### config.mk
export PLATFORM = asap7
export DESIGN_NAME = secuenciador_adc
export DESIGN_NICKNAME = d
export VERILOG_FILES = /design/src/rtl/adc_pkg.sv /design/src/rtl/generador_sck.sv /design/src/rtl/secuenciador_adc.sv
export SDC_FILE = /design/constraint.sdc
export NUM_CORES = 1
export LEC_CHECK = 0
export ABC_AREA = 0
export ABC_CLOCK_PERIOD_IN_PS = 530
export BUFFER_PORTS_ARGS = -buffer_cell BUFx2_ASAP7_75t_R
export CORE_MARGIN = 2
export CORE_UTILIZATION = 55
export CORNER = TC
export DETAILED_ROUTE_END_ITERATION = 12
export PLACE_DENSITY_LB_ADDON = 0.3
export SYNTH_ARGS = -nofsm -noshare
export SYNTH_HDL_FRONTEND = slang
export SYNTH_SLANG_ARGS = --single-unit
### constraint.sdc
# times in ps, capacitances in fF
create_clock -name clock -period 530 [get_ports clock]
set_clock_uncertainty 15 [all_clocks]
set_input_delay 106 -clock clock [delete_from_list [all_inputs] [get_ports clock]]
set_output_delay 106 -clock clock [all_outputs]
set_load 5 [all_outputs]
### src/rtl/adc_pkg.sv
// Shared types and frame geometry for the ADC capture sequencer.
package adc_pkg;

  typedef enum logic [2:0] {
    INIT_WR,
    AMP_CS,
    AMP_SHIFT,
    AMP_END,
    IDLE,
    CONV,
    ADC_SHIFT,
    DONE
  } state_t;

  localparam int unsigned ADC_FRAME_BITS = 34;
  localparam int unsigned CH_BITS        = 14;
  localparam int unsigned AMP_BITS       = 8;

  // SCK periods (1-based) that carry channel data, MSB first
  localparam int unsigned CH_A_FIRST = 3;
  localparam int unsigned CH_A_LAST  = 16;
  localparam int unsigned CH_B_FIRST = 19;
  localparam int unsigned CH_B_LAST  = 32;

  function automatic logic in_win(input logic [5:0] p, input int unsigned lo,
                                  input int unsigned hi);
    return (32'(p) >= lo) && (32'(p) <= hi);
  endfunction

endpackage

### src/rtl/generador_sck.sv
// Register-based SPI clock divider; SCK idles low and restarts cleanly on each enable.
module generador_sck #(
  parameter int unsigned SCK_HALF = 3
) (
  input  logic clk_i,
  input  logic rst_ni,
  input  logic en_i,
  output logic sck_o,
  output logic rise_tick_o,
  output logic fall_tick_o
);

  localparam int unsigned CW = (SCK_HALF > 1) ? $clog2(SCK_HALF) : 1;

  logic [CW-1:0] cnt_q, cnt_d;
  logic          sck_q, sck_d;
  logic          wrap;

  assign wrap        = en_i && (cnt_q == CW'(SCK_HALF - 1));
  assign rise_tick_o = wrap && !sck_q;
  assign fall_tick_o = wrap && sck_q;
  assign sck_o       = sck_q;

  always_comb begin
    cnt_d = cnt_q;
    sck_d = sck_q;
    if (!en_i) begin
      cnt_d = '0;
      sck_d = 1'b0;
    end else if (wrap) begin
      cnt_d = '0;
      sck_d = !sck_q;
    end else begin
      cnt_d = cnt_q + 1'b1;
    end
  end

  always_ff @(posedge clk_i or negedge rst_ni) begin
    if (!rst_ni) begin
      cnt_q <= '0;
      sck_q <= 1'b0;
    end else begin
      cnt_q <= cnt_d;
      sck_q <= sck_d;
    end
  end

endmodule

### src/rtl/secuenciador_adc.sv
// Owns the shared SPI bus: preamp gain writes (reset default and host requests)
// interleaved with periodic dual-channel ADC frames.
module secuenciador_adc
  import adc_pkg::*;
#(
  parameter int unsigned SCK_HALF   = 3,
  parameter int unsigned SAMPLE_DIV = 1000,
  parameter logic [7:0]  GAIN_RESET = 8'h11
) (
  input  logic                clock,
  input  logic                reset_n,
  input  logic                enable,
  input  logic [AMP_BITS-1:0] gain_in,
  input  logic                gain_wr,
  output logic                gain_busy,
  output logic [CH_BITS-1:0]  datos_a,
  output logic [CH_BITS-1:0]  datos_b,
  output logic                ready,
  output logic                overrun,
  output logic                spi_sck,
  output logic                spi_mosi,
  input  logic                spi_miso,
  output logic                amp_cs,
  output logic                amp_shdn,
  output logic                ad_conv
);

  localparam int unsigned CW = $clog2(2 * SCK_HALF);
  localparam int unsigned TW = (SAMPLE_DIV > 1) ? $clog2(SAMPLE_DIV) : 1;

  state_t              state_q, state_d;
  logic [CW-1:0]       cnt_q, cnt_d;
  logic [5:0]          bits_q, bits_d;
  logic [TW-1:0]       tick_q, tick_d;
  logic [AMP_BITS-1:0] amp_sr_q, amp_sr_d, gain_q, gain_d;
  logic                gain_pend_q, gain_pend_d, busy_q, busy_d;
  logic                frame_pend_q, frame_pend_d, overrun_q, overrun_d;
  logic [CH_BITS-1:0]  sh_a_q, sh_a_d, sh_b_q, sh_b_d;
  logic [CH_BITS-1:0]  datos_a_q, datos_a_d, datos_b_q, datos_b_d;
  logic                ready_q, ready_d, amp_cs_q, amp_cs_d, ad_conv_q, ad_conv_d;

  logic       sck_en, rise_tick, fall_tick, tick, frame_active;
  logic [5:0] period;

  assign sck_en       = (state_q == AMP_SHIFT) || (state_q == ADC_SHIFT);
  assign tick         = (tick_q == TW'(SAMPLE_DIV - 1));
  assign frame_active = (state_q == CONV) || (state_q == ADC_SHIFT) || (state_q == DONE);
  assign period       = bits_q + 6'd1;

  generador_sck #(.SCK_HALF(SCK_HALF)) u_sck (
    .clk_i      (clock),
    .rst_ni     (reset_n),
    .en_i       (sck_en),
    .sck_o      (spi_sck),
    .rise_tick_o(rise_tick),
    .fall_tick_o(fall_tick)
  );

  always_comb begin
    state_d      = state_q;
    cnt_d        = cnt_q;
    bits_d       = bits_q;
    amp_sr_d     = amp_sr_q;
    gain_d       = gain_q;
    gain_pend_d  = gain_pend_q;
    busy_d       = busy_q;
    frame_pend_d = frame_pend_q;
    overrun_d    = overrun_q;
    sh_a_d       = sh_a_q;
    sh_b_d       = sh_b_q;
    datos_a_d    = datos_a_q;
    datos_b_d    = datos_b_q;
    ready_d      = 1'b0;
    amp_cs_d     = amp_cs_q;
    ad_conv_d    = ad_conv_q;
    tick_d       = tick ? '0 : tick_q + 1'b1;

    if (tick && enable) begin
      if (frame_pend_q || frame_active) overrun_d = 1'b1;
      else                              frame_pend_d = 1'b1;
    end
    if (gain_wr && !busy_q) begin
      gain_d      = gain_in;
      gain_pend_d = 1'b1;
      busy_d      = 1'b1;
    end

    // The case below runs after the request latching so bus consumption wins.
    case (state_q)
      INIT_WR: begin
        amp_sr_d    = GAIN_RESET;
        gain_pend_d = 1'b0;
        busy_d      = 1'b1;
        amp_cs_d    = 1'b0;
        cnt_d       = '0;
        state_d     = AMP_CS;
      end
      AMP_CS: begin
        cnt_d = cnt_q + 1'b1;
        if (cnt_q == CW'(SCK_HALF - 1)) begin
          cnt_d   = '0;
          state_d = AMP_SHIFT;
        end
      end
      AMP_SHIFT: begin
        if (fall_tick) begin
          amp_sr_d = {amp_sr_q[AMP_BITS-2:0], 1'b0};
          bits_d   = bits_q + 6'd1;
          if (bits_q == 6'(AMP_BITS - 1)) begin
            bits_d  = '0;
            state_d = AMP_END;
          end
        end
      end
      AMP_END: begin
        cnt_d = cnt_q + 1'b1;
        if (cnt_q == CW'(SCK_HALF - 1)) begin
          cnt_d    = '0;
          amp_cs_d = 1'b1;
          busy_d   = 1'b0;
          state_d  = IDLE;
        end
      end
      IDLE: begin
        if (gain_pend_q) begin
          gain_pend_d = 1'b0;
          amp_sr_d    = gain_q;
          amp_cs_d    = 1'b0;
          cnt_d       = '0;
          state_d     = AMP_CS;
        end else if (frame_pend_q) begin
          frame_pend_d = 1'b0;
          ad_conv_d    = 1'b1;
          cnt_d        = '0;
          state_d      = CONV;
        end
      end
      CONV: begin
        cnt_d = cnt_q + 1'b1;
        if (cnt_q == CW'(2 * SCK_HALF - 1)) begin
          cnt_d     = '0;
          ad_conv_d = 1'b0;
          state_d   = ADC_SHIFT;
        end
      end
      ADC_SHIFT: begin
        if (rise_tick) begin
          if (in_win(period, CH_A_FIRST, CH_A_LAST)) sh_a_d = {sh_a_q[CH_BITS-2:0], spi_miso};
          if (in_win(period, CH_B_FIRST, CH_B_LAST)) sh_b_d = {sh_b_q[CH_BITS-2:0], spi_miso};
        end
        if (fall_tick) begin
          bits_d = bits_q + 6'd1;
          if (bits_q == 6'(ADC_FRAME_BITS - 1)) begin
            bits_d  = '0;
            state_d = DONE;
          end
        end
      end
      DONE: begin
        datos_a_d = sh_a_q;
        datos_b_d = sh_b_q;
        ready_d   = 1'b1;
        state_d   = IDLE;
      end
      default: state_d = INIT_WR;
    endcase
  end

  always_ff @(posedge clock or negedge reset_n) begin
    if (!reset_n) begin
      state_q      <= INIT_WR;
      cnt_q        <= '0;
      bits_q       <= '0;
      tick_q       <= '0;
      amp_sr_q     <= '0;
      gain_q       <= '0;
      gain_pend_q  <= 1'b0;
      busy_q       <= 1'b0;
      frame_pend_q <= 1'b0;
      overrun_q    <= 1'b0;
      sh_a_q       <= '0;
      sh_b_q       <= '0;
      datos_a_q    <= '0;
      datos_b_q    <= '0;
      ready_q      <= 1'b0;
      amp_cs_q     <= 1'b1;
      ad_conv_q    <= 1'b0;
    end else begin
      state_q      <= state_d;
      cnt_q        <= cnt_d;
      bits_q       <= bits_d;
      tick_q       <= tick_d;
      amp_sr_q     <= amp_sr_d;
      gain_q       <= gain_d;
      gain_pend_q  <= gain_pend_d;
      busy_q       <= busy_d;
      frame_pend_q <= frame_pend_d;
      overrun_q    <= overrun_d;
      sh_a_q       <= sh_a_d;
      sh_b_q       <= sh_b_d;
      datos_a_q    <= datos_a_d;
      datos_b_q    <= datos_b_d;
      ready_q      <= ready_d;
      amp_cs_q     <= amp_cs_d;
      ad_conv_q    <= ad_conv_d;
    end
  end

  assign gain_busy = busy_q;
  assign datos_a   = datos_a_q;
  assign datos_b   = datos_b_q;
  assign ready     = ready_q;
  assign overrun   = overrun_q;
  assign spi_mosi  = amp_sr_q[AMP_BITS-1];
  assign amp_cs    = amp_cs_q;
  assign amp_shdn  = 1'b0;
  assign ad_conv   = ad_conv_q;

endmodule

==> qor.csv, run 1 <==
stage;metric;value;unit
sta;timing.final.max_slew_violations;0;
routing;first_iter_violations;119;
flow_run;drv_cap;0;
clocking;cts_hold_repair.buffers;0;
cells_and_area;num-fill-cells;640;
floorplan;floorplan.core_area;126;um^2
clocking;buffer_depth_of_the_longest_clock_path;2;
sta;final.setup.tns;0;ps
clocking;clockRootBuffer;BUFx4;
cells_and_area;areaGrowthSynthToFinish;14.0;%
critical_path;timing.reg2reg.setup_slack;150;ps
sta;worst-slew-pin-transition;187;ps
status;status;finished clean;
critical_path;setup.worst_path.start;state_q[0]$_DFFE_PN0P_;
sta;final.period_utilization;0.717;
critical_path;critical_path_class;reg2reg;
power_and_ir_drop;report.power.total;277;uW
critical_path;worstReg2RegEnd;sh_b_q[0]$_DFFE_PN0P_;
critical_path;critPathLaunchType;flip-flop;
clocking;clock_pin_slew_reported_for_the_worst_setup_and_hold_paths_after_clock_tree_synthesis;30;ps
critical_path;worst_setup_path_end_kind;flip-flop;
sta;grt_setup_unrepaired;false;
placement;routability_congestion_estimate_from_global_placement;0.547;
floorplan;std_cell_rows;41;
floorplan;dieWidth;15.5;um
yosys;syn_area_per_cell;0.158;um^2
cells_and_area;antennaDiodeCount;0;
power_and_ir_drop;power.density;3360;nW/um^2
power_and_ir_drop;peakVddDrop;1.53;mV
routing;totalWireLength;1150;um
critical_path;cp.required;565;ps
routing;drt_drc_violations_left;0;
critical_path;worst_r2r_startpoint;state_q[0]$_DFFE_PN0P_;
routing;wl_per_cell;1.68;um
floorplan;die-area;239;um^2
global_routing;grt_first_pass_wirelength;1910;um
yosys;postSynthCellCount;458;
yosys;ys_seq_area_frac;0.545;
floorplan;die_height;15.5;um
global_routing;grt_max_degree;58;
clocking;worstSkewPairLatency;68;ps
yosys;postSynth.topFlopCell;DFFASRHQNx1;
global_routing;grt_remaining_overflow;0;
floorplan;io_pins;49;
critical_path;worst_r2r_path_depth;5;
clocking;tritoncts.num_buffers;9;
critical_path;path_max_fanout;15;
routing;via_per_instance_ratio;6.57;
sta;timing.fmax;2630;MHz
placement;hpwl;840;um
cells_and_area;drive_gt1_frac;0.289;
global_routing;grt.total_usage;0.0591;
placement;portBuffers;47;
yosys;netlist_cell_types;36;
clocking;cts_sinks;104;
global_routing;grt_pass1_vias;4015;
yosys;asyncSetResetFlopFracSynth;1.00;
routing;first_pass_iters;4;
sta;final.min_clock_period;380;ps
yosys;yosysWarningCount;1;
routing;drtAntennaViolNets;0;
sta;hold_violations;0;
power_and_ir_drop;total_leakage_power;65.6;nW
sta;final-setup-viol-count;0;
hold_path;hp-class;in2reg;
yosys;synth.cell_area;72.3;um^2
clocking;h-tree-depth;3;
routing;dr_total_vias;4498;
critical_path;crit_end;sh_b_q[0]$_DFFE_PN0P_;
yosys;yosys_register_bits;104;
clocking;post_cts_resize_count;0;
cells_and_area;layout.nets;611;
clocking;cts_tree;done;
clocking;cts.repair_timing.setup_buffer_count;0;
critical_path;worst-endpoint-arrival;416;ps
sta;timing.max_slew.rel_slack;0.415;
floorplan;floorplan.initialDensity;0.574;
per-layer routing:
metal / share of wire / global-route usage / wire length [um] / vias up
M1: - / - / - / 1684
M2: 0.39 / 0.134 / 445 / 2527
M3: 0.50 / 0.117 / 580 / 253
M4: 0.084 / 0.0192 / 97 / 34
M5: 0.026 / 0.0205 / 30 / 0
M6: 0 / 0 / 0 / 0
M7: 0 / 0 / 0 / -
cell usage after synthesis, drive strengths merged, types with 4 or more instances:
master     instances  area, um^2
OR5                4       0.467
BUF               23        2.32
OR3               11       0.962
XNOR2              5       0.816
OAI22              8        1.17
AND4               4       0.408
OR4                5       0.510
AOI21             29        3.38
NAND2             60        5.31
OA21              51        5.21
AO21              15        1.31
AND5               6        1.22
INV               55        2.43
OR2                7       0.612
AND3              17        1.49
DFFASRHQN        104        39.4
AO32               5       0.583
AND2              37        3.30
per-stage QoR:
step | cells | worst slack [ps] | util | area (um^2) | hold slack (ps)
finish | 685 | 150 | 0.654 | 82.4 | 41.3
floorplan | 561 | 238 | - | 76.9 | 38.7
global placement | 669 | 164 | 0.639 | 80.6 | 44.0
CTS | 685 | 152 | 0.654 | 82.4 | 39.0
global route | 685 | 140 | 0.654 | 82.4 | 36.0
detailed placement | 669 | 156 | 0.639 | 80.6 | 44.4
sequential cells by signal, indices dropped and copies added (netlist names), 2 cells and up:
name,flops
tick_q,10
amp_sr_q,8
gain_q,8
datos_b,14
state_q,3
sh_a_q,14
sh_b_q,14
u_sck.cnt_q,2
bits_q,6
datos_a,14
cnt_q,3
cells by family after synthesis:
family          count (synthesis)  synth area share
compound gates                114             0.173
xor+xnor                        7            0.0157
buf+inv                        78            0.0657
flops                         104             0.545
other cells                     2           0.00121
simple gates                  153             0.200
worst min path at each step:
stage	slack, ps	cells after the start	from	endpoint
after floorplan	39	1	overrun$_DFFE_PN0P_	overrun$_DFFE_PN0P_
after global placement	44	1	overrun$_DFFE_PN0P_	overrun$_DFFE_PN0P_
after detailed placement	44	1	overrun$_DFFE_PN0P_	overrun$_DFFE_PN0P_
after CTS	39	2	gain_in[6]	gain_q[6]$_DFFE_PN0P_
after global routing	36	2	spi_miso	sh_a_q[0]$_DFFE_PN0P_
final	41	2	gain_in[6]	gain_q[6]$_DFFE_PN0P_
where the power goes:
part           switching [mW]  internal [mW]  total [mW]
Sequential           0.000818          0.138       0.139
Combinational          0.0112        0.00270      0.0139
Clock                  0.0791         0.0445       0.124
worst max-delay path: stages (launching register included):
cell and delay [ps]:
DFFASRHQNx1 100, INVx2 38, OR4x1 46, OR5x1 104, NAND2x1 30, OA21x2 26
final cells by class:
class                   instances  area (um^2)  share of cell area
flip-flops and latches        104         39.4               0.478
multi-input cells             274         28.1               0.341
tie cells                     105         4.59              0.0557
repair buffers                 49         3.67              0.0446
inverters                      55         2.43              0.0295
well taps                      82         2.39              0.0290
clock buffers                  11         1.17              0.0141
clock inverters                 5        0.685             0.00831
cell usage in the layout (no fill, tap or decap), types with 2 or more instances in the layout:
master,Yosys,final
AND2x2,36,36
AND3x1,17,17
AND4x1,4,4
AND5x1,3,3
AND5x2,3,3
AO21x1,15,15
AO32x1,5,5
AOI21x1,29,29
AOI22x1,2,2
BUFx2,7,47
BUFx3,10,2
BUFx4,0,9
DFFASRHQNx1,104,104
INVx1,53,53
INVx2,2,2
INVx5,0,2
NAND2x1,59,59
NOR2x1,2,2
OA21x2,51,51
OAI22x1,8,8
OR2x2,7,7
OR3x1,11,11
OR4x1,5,5
OR5x1,4,4
TIEHIx1,1,104
XNOR2x2,4,4
XOR2x2,2,2
Note: power is estimated with default switching activity, not from simulation.
==> inputs of run 2 (changes only) <==
--- a/config.mk
+++ b/config.mk
@@ -5,8 +5,8 @@
 export SDC_FILE = /design/constraint.sdc
 export NUM_CORES = 1
 export LEC_CHECK = 0
-export ABC_AREA = 0
-export ABC_CLOCK_PERIOD_IN_PS = 530
+export ABC_AREA = 1
+export ABC_CLOCK_PERIOD_IN_PS = 324
 export BUFFER_PORTS_ARGS = -buffer_cell BUFx2_ASAP7_75t_R
 export CORE_MARGIN = 2
 export CORE_UTILIZATION = 55
==> constraint.sdc (replaced) <==
# times in ps, capacitances in fF
create_clock -name clock -period 324 [get_ports clock]
set_clock_uncertainty 15 [all_clocks]
set_input_delay 64.8 -clock clock [delete_from_list [all_inputs] [get_ports clock]]
set_output_delay 64.8 -clock clock [all_outputs]
set_load 5 [all_outputs]
==> run 2 against run 1 <==
Against the previous run: wire length up 18%; largest power group unchanged; highest routed layer unchanged; via count rose by 17%; combinational power is 65% higher.
==> qor.csv, run 2 <==
stage;metric;value;unit;change
sta;final.period_utilization;0.964;;
yosys;ys_seq_area_frac;0.476;;-0.0688
clocking;clockRootBuffer;BUFx4;;
sta;final.setup.tns;0;ps;unchanged
critical_path;critical_path_class;reg2out;;
yosys;synth.area.top_cells;DFFASRHQNx1 (48%), NAND2x1 (6.4%), AO21x1 (6.2%);;
routing;wl_per_cell;1.60;um;-5.1%
global_routing;grt_max_degree;40;;-31%
routing;via_per_instance_ratio;6.20;;-5.6%
yosys;netlist_cell_types;32;;-11%
yosys;synth_most_common_cell;DFFASRHQNx1;;
placement;postPlaceCellArea;93.5;um^2;+16%
cells_and_area;num-fill-cells;766;;+20%
flow_run;drv_cap;0;;unchanged
global_routing;grt.total_usage;0.0654;;+0.00627
sta;timing.final.max_slew_violations;0;;unchanged
yosys;postSynthCellCount;584;;+28%
yosys;yosys_register_bits;104;;unchanged
hold_path;hp-class;in2reg;;
yosys;synth.top_cells.by_count;DFFASRHQNx1 (104), INVx1 (99), NAND2x1 (61);;
clocking;cts_tree;done;;
placement;hpwl;1020;um;+22%
sta;worst-slew-pin-transition;76.3;ps;-111 ps
clocking;clock_pin_slew_reported_for_the_worst_setup_and_hold_paths_after_clock_tree_synthesis;29;ps;-2 ps
routing;drt_drc_violations_left;0;;unchanged
power_and_ir_drop;peakVddDrop;1.86;mV;+22%
global_routing;grt_pass1_vias;5004;;+25%
power_and_ir_drop;total_leakage_power;77.9;nW;+19%
routing;first_iter_violations;137;;+15%
floorplan;die_height;16.3;um;+5.2%
global_routing;grt_first_pass_wirelength;2320;um;+21%
status;status;finished clean;;
critical_path;worst_r2r_path_depth;8;;+3
clocking;buffer_depth_of_the_longest_clock_path;2;;unchanged
critical_path;cp_cell_sequence;INVx1 > BUFx2;;
clocking;cts_sinks;104;;unchanged
critical_path;critPathLaunchType;flip-flop;;
cells_and_area;multi_input_comb_area;36.2;um^2;+29%
placement;routability_congestion_estimate_from_global_placement;0.538;;-1.7%
floorplan;std_cell_rows;44;;+7.3%
yosys;asyncSetResetFlopFracSynth;1.00;;unchanged
clocking;tritoncts.num_buffers;9;;unchanged
floorplan;floorplan.initialDensity;0.571;;-0.00248
routing;drtAntennaViolNets;0;;unchanged
sta;grt_setup_unrepaired;false;;
yosys;yosysWarningCount;1;;unchanged
clocking;worstSkewPairLatency;67;ps;about the same
critical_path;max_stage_delay;79;ps;-25 ps
global_routing;grt_remaining_overflow;0;;unchanged
critical_path;worst-endpoint-arrival;233;ps;-183 ps
sta;final.min_clock_period;312;ps;
floorplan;dieWidth;16.3;um;+5.2%
routing;dr_total_vias;5270;;+17%
yosys;netlist.area_leader.share;0.476;;-0.0688
cells_and_area;antennaDiodeCount;0;;unchanged
placement;portBuffers;47;;unchanged
cells_and_area;areaGrowthSynthToFinish;16.3;%;
yosys;syn_area_per_cell;0.142;um^2;-10%
hold_path;min_path_cells;3;;+1
floorplan;floorplan.core_area;145;um^2;+15%
routing;totalWireLength;1360;um;+18%
sta;hold_violations;0;;unchanged
yosys;postSynth.topFlopCell;DFFASRHQNx1;;
cells_and_area;drive_gt1_frac;0.197;;-0.0917
sta;final-setup-viol-count;0;;unchanged
critical_path;cp_slowest_cell;DFFASRHQNx1;;
floorplan;die-area;265;um^2;+11%
critical_path;worst_setup_path_end_kind;output port;;
yosys;synth_top_area_cell;DFFASRHQNx1;;
clocking;h-tree-depth;3;;unchanged
routing;first_pass_iters;3;;-1
sta;timing.max_slew.rel_slack;0.761;;+0.347
sta;timing.fmax;3200;MHz;
cells_and_area;layout_common_cells;DFFASRHQNx1 (104), TIEHIx1 (104), INVx1 (99), NAND2x1 (61), AO21x1 (59);;
power_and_ir_drop;report.power.total;456;uW;+65%
cells_and_area;design_area;96.3;um^2;+17%
power_and_ir_drop;power.density;4730;nW/um^2;+41%
critical_path;cp.required;244;ps;-321 ps
cells_and_area;layout.nets;770;;+26%
cells_and_area;sequential_cell_area;39.4;um^2;unchanged
floorplan;io_pins;49;;unchanged
critical_path;path_max_fanout;5;;-10
yosys;synth.cell_area;82.8;um^2;+14%
==> run 2: cell count changes after synthesis, sizes merged, moves of 15 or more <==
| cell | before | now |
|---|---|---|
| AOI21 | 29 | 10 |
| AND2 | 37 | 7 |
| OAI21 | 1 | 42 |
| NAND3 | 0 | 21 |
| INV | 55 | 108 |
| AO21 | 15 | 59 |
| OA21 | 51 | 3 |
| AND3 | 17 | 39 |
| NOR2 | 2 | 57 |
| NAND2 | 60 | 75 |
==> run 2: path summary, 6_finish.rpt <==
path | start | end | slack (ps)
min | gain_wr | gain_busy$_DFF_PN0_ | 2
max in group asynchronous | reset_n | amp_sr_q[4]$_DFFE_PN0P_ | 204
max | u_sck.sck_o$_DFFE_PN0P_ | spi_sck | 12
min in group asynchronous | reset_n | bits_q[2]$_DFFE_PN0P_ | 14
min reg2reg | overrun$_DFFE_PN0P_ | overrun$_DFFE_PN0P_ | 41
max reg2reg | bits_q[2]$_DFFE_PN0P_ | sh_a_q[10]$_DFFE_PN0P_ | 17
==> run 2: what timing repair did <==
item	CTS	global route
hold buffers	11	0
setup buffers	0	3
gates resized for setup	0	0
hold endpoints to repair	26	0
setup endpoints to repair	0	10
==> run 2: through the flow <==
step / instances / util / hold slack [ps] / setup WS, ps
5_1_grt: 850 / 0.664 / 0.310 / 0.701
2_1_floorplan: 687 / - / 23.1 / 16.1
3_3_place_gp: 820 / 0.645 / 40.3 / 23.0
3_5_place_dp: 820 / 0.645 / 41.5 / 15.7
4_1_cts: 847 / 0.662 / 0.431 / 9.76
6_report: 850 / 0.664 / 2.26 / 11.5
==> run 2: worst max-delay path: cells and delay by family, from the launching register on <==
family                 cells  cell delay (ps)
flip-flops                 1               79
buffers and inverters      2               86
==> run 2: cell type report <==
| type | instances | area share |
|---|---|---|
| well taps | 88 | 0.0266 |
| repair buffers | 84 | 0.0725 |
| clock buffers | 12 | 0.0139 |
| multi-input cells | 345 | 0.376 |
| tie cells | 105 | 0.0477 |
| flip-flops and latches | 104 | 0.409 |
| clock inverters | 4 | 0.00348 |
| inverters | 108 | 0.0507 |
==> run 2: kinds of logic after synthesis <==
family | count (synthesis) | synth area share
DFF | 104 | 0.476
and+or+nand+nor | 212 | 0.264
xor gates and xnor gates | 7 | 0.0136
other | 2 | 0.00106
AOI/OAI and AO/OA | 126 | 0.160
buffers and inverters | 133 | 0.0856
==> run 2: metal layers <==
metal | vias to the layer above | share of wire | GRT usage | routed length [um]
M3 | 245 | 0.51 | 0.135 | 691
M4 | 26 | 0.090 | 0.0178 | 122
M2 | 2924 | 0.38 | 0.148 | 517
M5 | 0 | 0.020 | 0.0167 | 27
M7 | - | 0 | 0 | 0
M6 | 0 | 0 | 0 | 0
M1 | 2075 | - | - | -
==> run 2: report_power, final <==
part	total (mW)	switching (mW)	internal (mW)
clock network	0.205	0.125	0.0799
logic	0.0230	0.0181	0.00477
registers	0.228	0	0.228
total	0.456	0.143	0.312
==> inputs of run 3 (changes only) <==
--- a/config.mk
+++ b/config.mk
@@ -12,7 +12,8 @@
 export CORE_UTILIZATION = 55
 export CORNER = TC
 export DETAILED_ROUTE_END_ITERATION = 12
-export PLACE_DENSITY_LB_ADDON = 0.3
+export PLACE_DENSITY = 0.79
+export REMOVE_ABC_BUFFERS = 1
 export SYNTH_ARGS = -nofsm -noshare
 export SYNTH_HDL_FRONTEND = slang
 export SYNTH_SLANG_ARGS = --single-unit
==> run 3 against run 2 <==
Against the previous run: die area stayed put; worst setup slack better by 0.84 ps; sequential power hardly changed; sequential share of layout area is 0.18 points lower; final cell count is 0.12% higher; non-clock buffer count is 1 higher; sequential cell count stayed put; critical endpoint is now sh_b_q[6]$_DFFE_PN0P_.
==> qor.csv, run 3 (synthesized netlist as in run 2, its figures left out) <==
stage;metric;value;unit;change
status;status;finished clean;;
critical_path;timing.reg2reg.setup_slack;12;ps;-5 ps
routing;totalWireLength;1400;um;+2.7%
placement;routability_congestion_estimate_from_global_placement;0.543;;+0.89%
floorplan;std_cell_rows;44;;unchanged
global_routing;grt_remaining_overflow;0;;unchanged
floorplan;dieWidth;16.3;um;unchanged
cells_and_area;drive_gt1_frac;0.198;;+0.00105
sta;hold_violations;0;;unchanged
critical_path;cp_cell_sequence;NOR2x2 > NAND3x1 > XOR2x2 > INVx2 > AOI21x1 > BUFx4f > NAND2x1 > NAND2x2;;
placement;portBuffers;47;;unchanged
critical_path;cp.required;358;ps;+114 ps
cells_and_area;multi_input_comb_area;36.2;um^2;unchanged
critical_path;cp_slowest_cell;DFFASRHQNx1;;
sta;worst-slew-pin-transition;104;ps;+28.1 ps
cells_and_area;sequential_cell_area;39.4;um^2;unchanged
clocking;buffer_depth_of_the_longest_clock_path;2;;unchanged
cells_and_area;num-fill-cells;743;;-3.0%
cells_and_area;areaGrowthSynthToFinish;16.9;%;
power_and_ir_drop;total_leakage_power;78.4;nW;+0.58%
clocking;worstSkewPairLatency;66;ps;about the same
clocking;clockRootBuffer;BUFx4;;
critical_path;critical_path_class;reg2reg;;
sta;timing.final.max_slew_violations;0;;unchanged
critical_path;max_stage_delay;91;ps;+12 ps
routing;drt_drc_violations_left;0;;unchanged
sta;timing.max_slew.rel_slack;0.674;;-0.0877
routing;drtAntennaViolNets;0;;unchanged
sta;final.min_clock_period;312;ps;-0.841 ps
cells_and_area;layout_common_cells;DFFASRHQNx1 (104), TIEHIx1 (104), INVx1 (99), NAND2x1 (61), AO21x1 (59);;
routing;wl_per_cell;1.64;um;+2.6%
global_routing;grt_max_degree;33;;-18%
routing;first_pass_iters;3;;unchanged
sta;timing.fmax;3210;MHz;+0.27%
power_and_ir_drop;power.density;5130;nW/um^2;+8.5%
critical_path;critPathLaunchType;flip-flop;;
routing;via_per_instance_ratio;6.27;;+1.2%
clocking;tritoncts.num_buffers;9;;unchanged
sta;final-setup-viol-count;0;;unchanged
placement;preCtsSetupSlack;10.1;ps;-5.57 ps
flow_run;drv_cap;0;;unchanged
placement;hpwl;1050;um;+2.3%
global_routing;grt.total_usage;0.0667;;+0.00134
power_and_ir_drop;report.power.total;497;uW;+9.0%
critical_path;worst_setup_path_end_kind;flip-flop;;
sta;final.period_utilization;0.962;;-0.00259
floorplan;io_pins;49;;unchanged
routing;first_iter_violations;138;;+0.73%
clocking;clock_pin_slew_reported_for_the_worst_setup_and_hold_paths_after_clock_tree_synthesis;29;ps;about the same
routing;dr_total_vias;5337;;+1.3%
clocking;cts_sinks;104;;unchanged
power_and_ir_drop;peakVddDrop;2.28;mV;+23%
floorplan;die_height;16.3;um;unchanged
cells_and_area;antennaDiodeCount;0;;unchanged
hold_path;hp-class;in2reg;;
global_routing;grt_first_pass_wirelength;2370;um;+2.3%
global_routing;grt_pass1_vias;5178;;+3.5%
cells_and_area;final_core_utilization;0.667;;+0.00292
sta;fin_worst_hold_slack;6.55;ps;+4.30 ps
floorplan;floorplan.initialDensity;0.571;;unchanged
critical_path;path_max_fanout;14;;+9
clocking;h-tree-depth;3;;unchanged
critical_path;worst-endpoint-arrival;345;ps;+113 ps
floorplan;die-area;265;um^2;unchanged
sta;layout_setup_ws;12.4;ps;+0.841 ps
cells_and_area;layout.nets;771;;+0.13%
sta;grt_setup_unrepaired;false;;
clocking;cts_tree;done;;
floorplan;floorplan.core_area;145;um^2;unchanged
-- run 3: cell count changes in the layout (fill, tap and decap cells not counted) --
cell    before  now
BUFx8        2    5
BUFx6f       8    4
INVx3        2    0
BUFx4f       0    1
INVx5        1    0
BUFx10       0    2
BUFx3       19   24
BUFx2       58   56
INVx4        2    1
-- run 3: layer usage --
layer | track usage | vias to the layer above | wire (um)
M3 | 0.138 | 221 | 714
M6 | 0 | 0 | 0
M7 | 0 | - | 0
M4 | 0.0184 | 44 | 103
M1 | - | 2077 | -
M2 | 0.147 | 2995 | 538
M5 | 0.0198 | 0 | 39
-- run 3: final timing paths --
check,from,endpoint,cells past startpoint
min,spi_miso,sh_a_q[0]$_DFFE_PN0P_,3
max reg2reg,bits_q[0]$_DFFE_PN0P_,sh_b_q[6]$_DFFE_PN0P_,8
max,bits_q[0]$_DFFE_PN0P_,sh_b_q[6]$_DFFE_PN0P_,8
min in group asynchronous,reset_n,ready$_DFF_PN0_,2
max in group asynchronous,reset_n,sh_b_q[7]$_DFFE_PN0P_,3
min reg2reg,overrun$_DFFE_PN0P_,overrun$_DFFE_PN0P_,1
-- run 3: layout make-up --
cell class,instances,area share
flip-flops and latches,104,0.407
repair buffers,85,0.0711
multi-input cells,345,0.374
tie cells,105,0.0475
clock buffers,16,0.0228
inverters,108,0.0505
well taps,88,0.0265
-- run 3: critical path: cells and delay by family, from the launching register on --
kind            cells  cell delay, ps
flops               1              91
compound gates      1              13
xor+xnor            1              42
buf+inv             2              45
simple gates        4              83
-- run 3: through the flow --
stage               area, um^2  setup TNS [ps]  cells
floorplan                 85.1           -2166    662
global placement          93.4               0    821
detailed placement        93.4               0    821
CTS                       96.3               0    847
global route              96.8               0    851
finish                    96.8               0    851
-- run 3: power by group --
group          total, mW  leakage, nW  switching (mW)  internal (mW)
Sequential         0.228         16.1               0          0.228
Clock              0.246         2.88           0.118          0.127
Combinational     0.0229         59.4          0.0182        0.00466
-- run 3: what timing repair did --
action | CTS | global route
gates resized for setup | 0 | 1
hold buffers | 10 | 0
endpoints found under the hold margin | 36 | 0
setup buffers | 0 | 4
setup endpoints to repair | 0 | 20
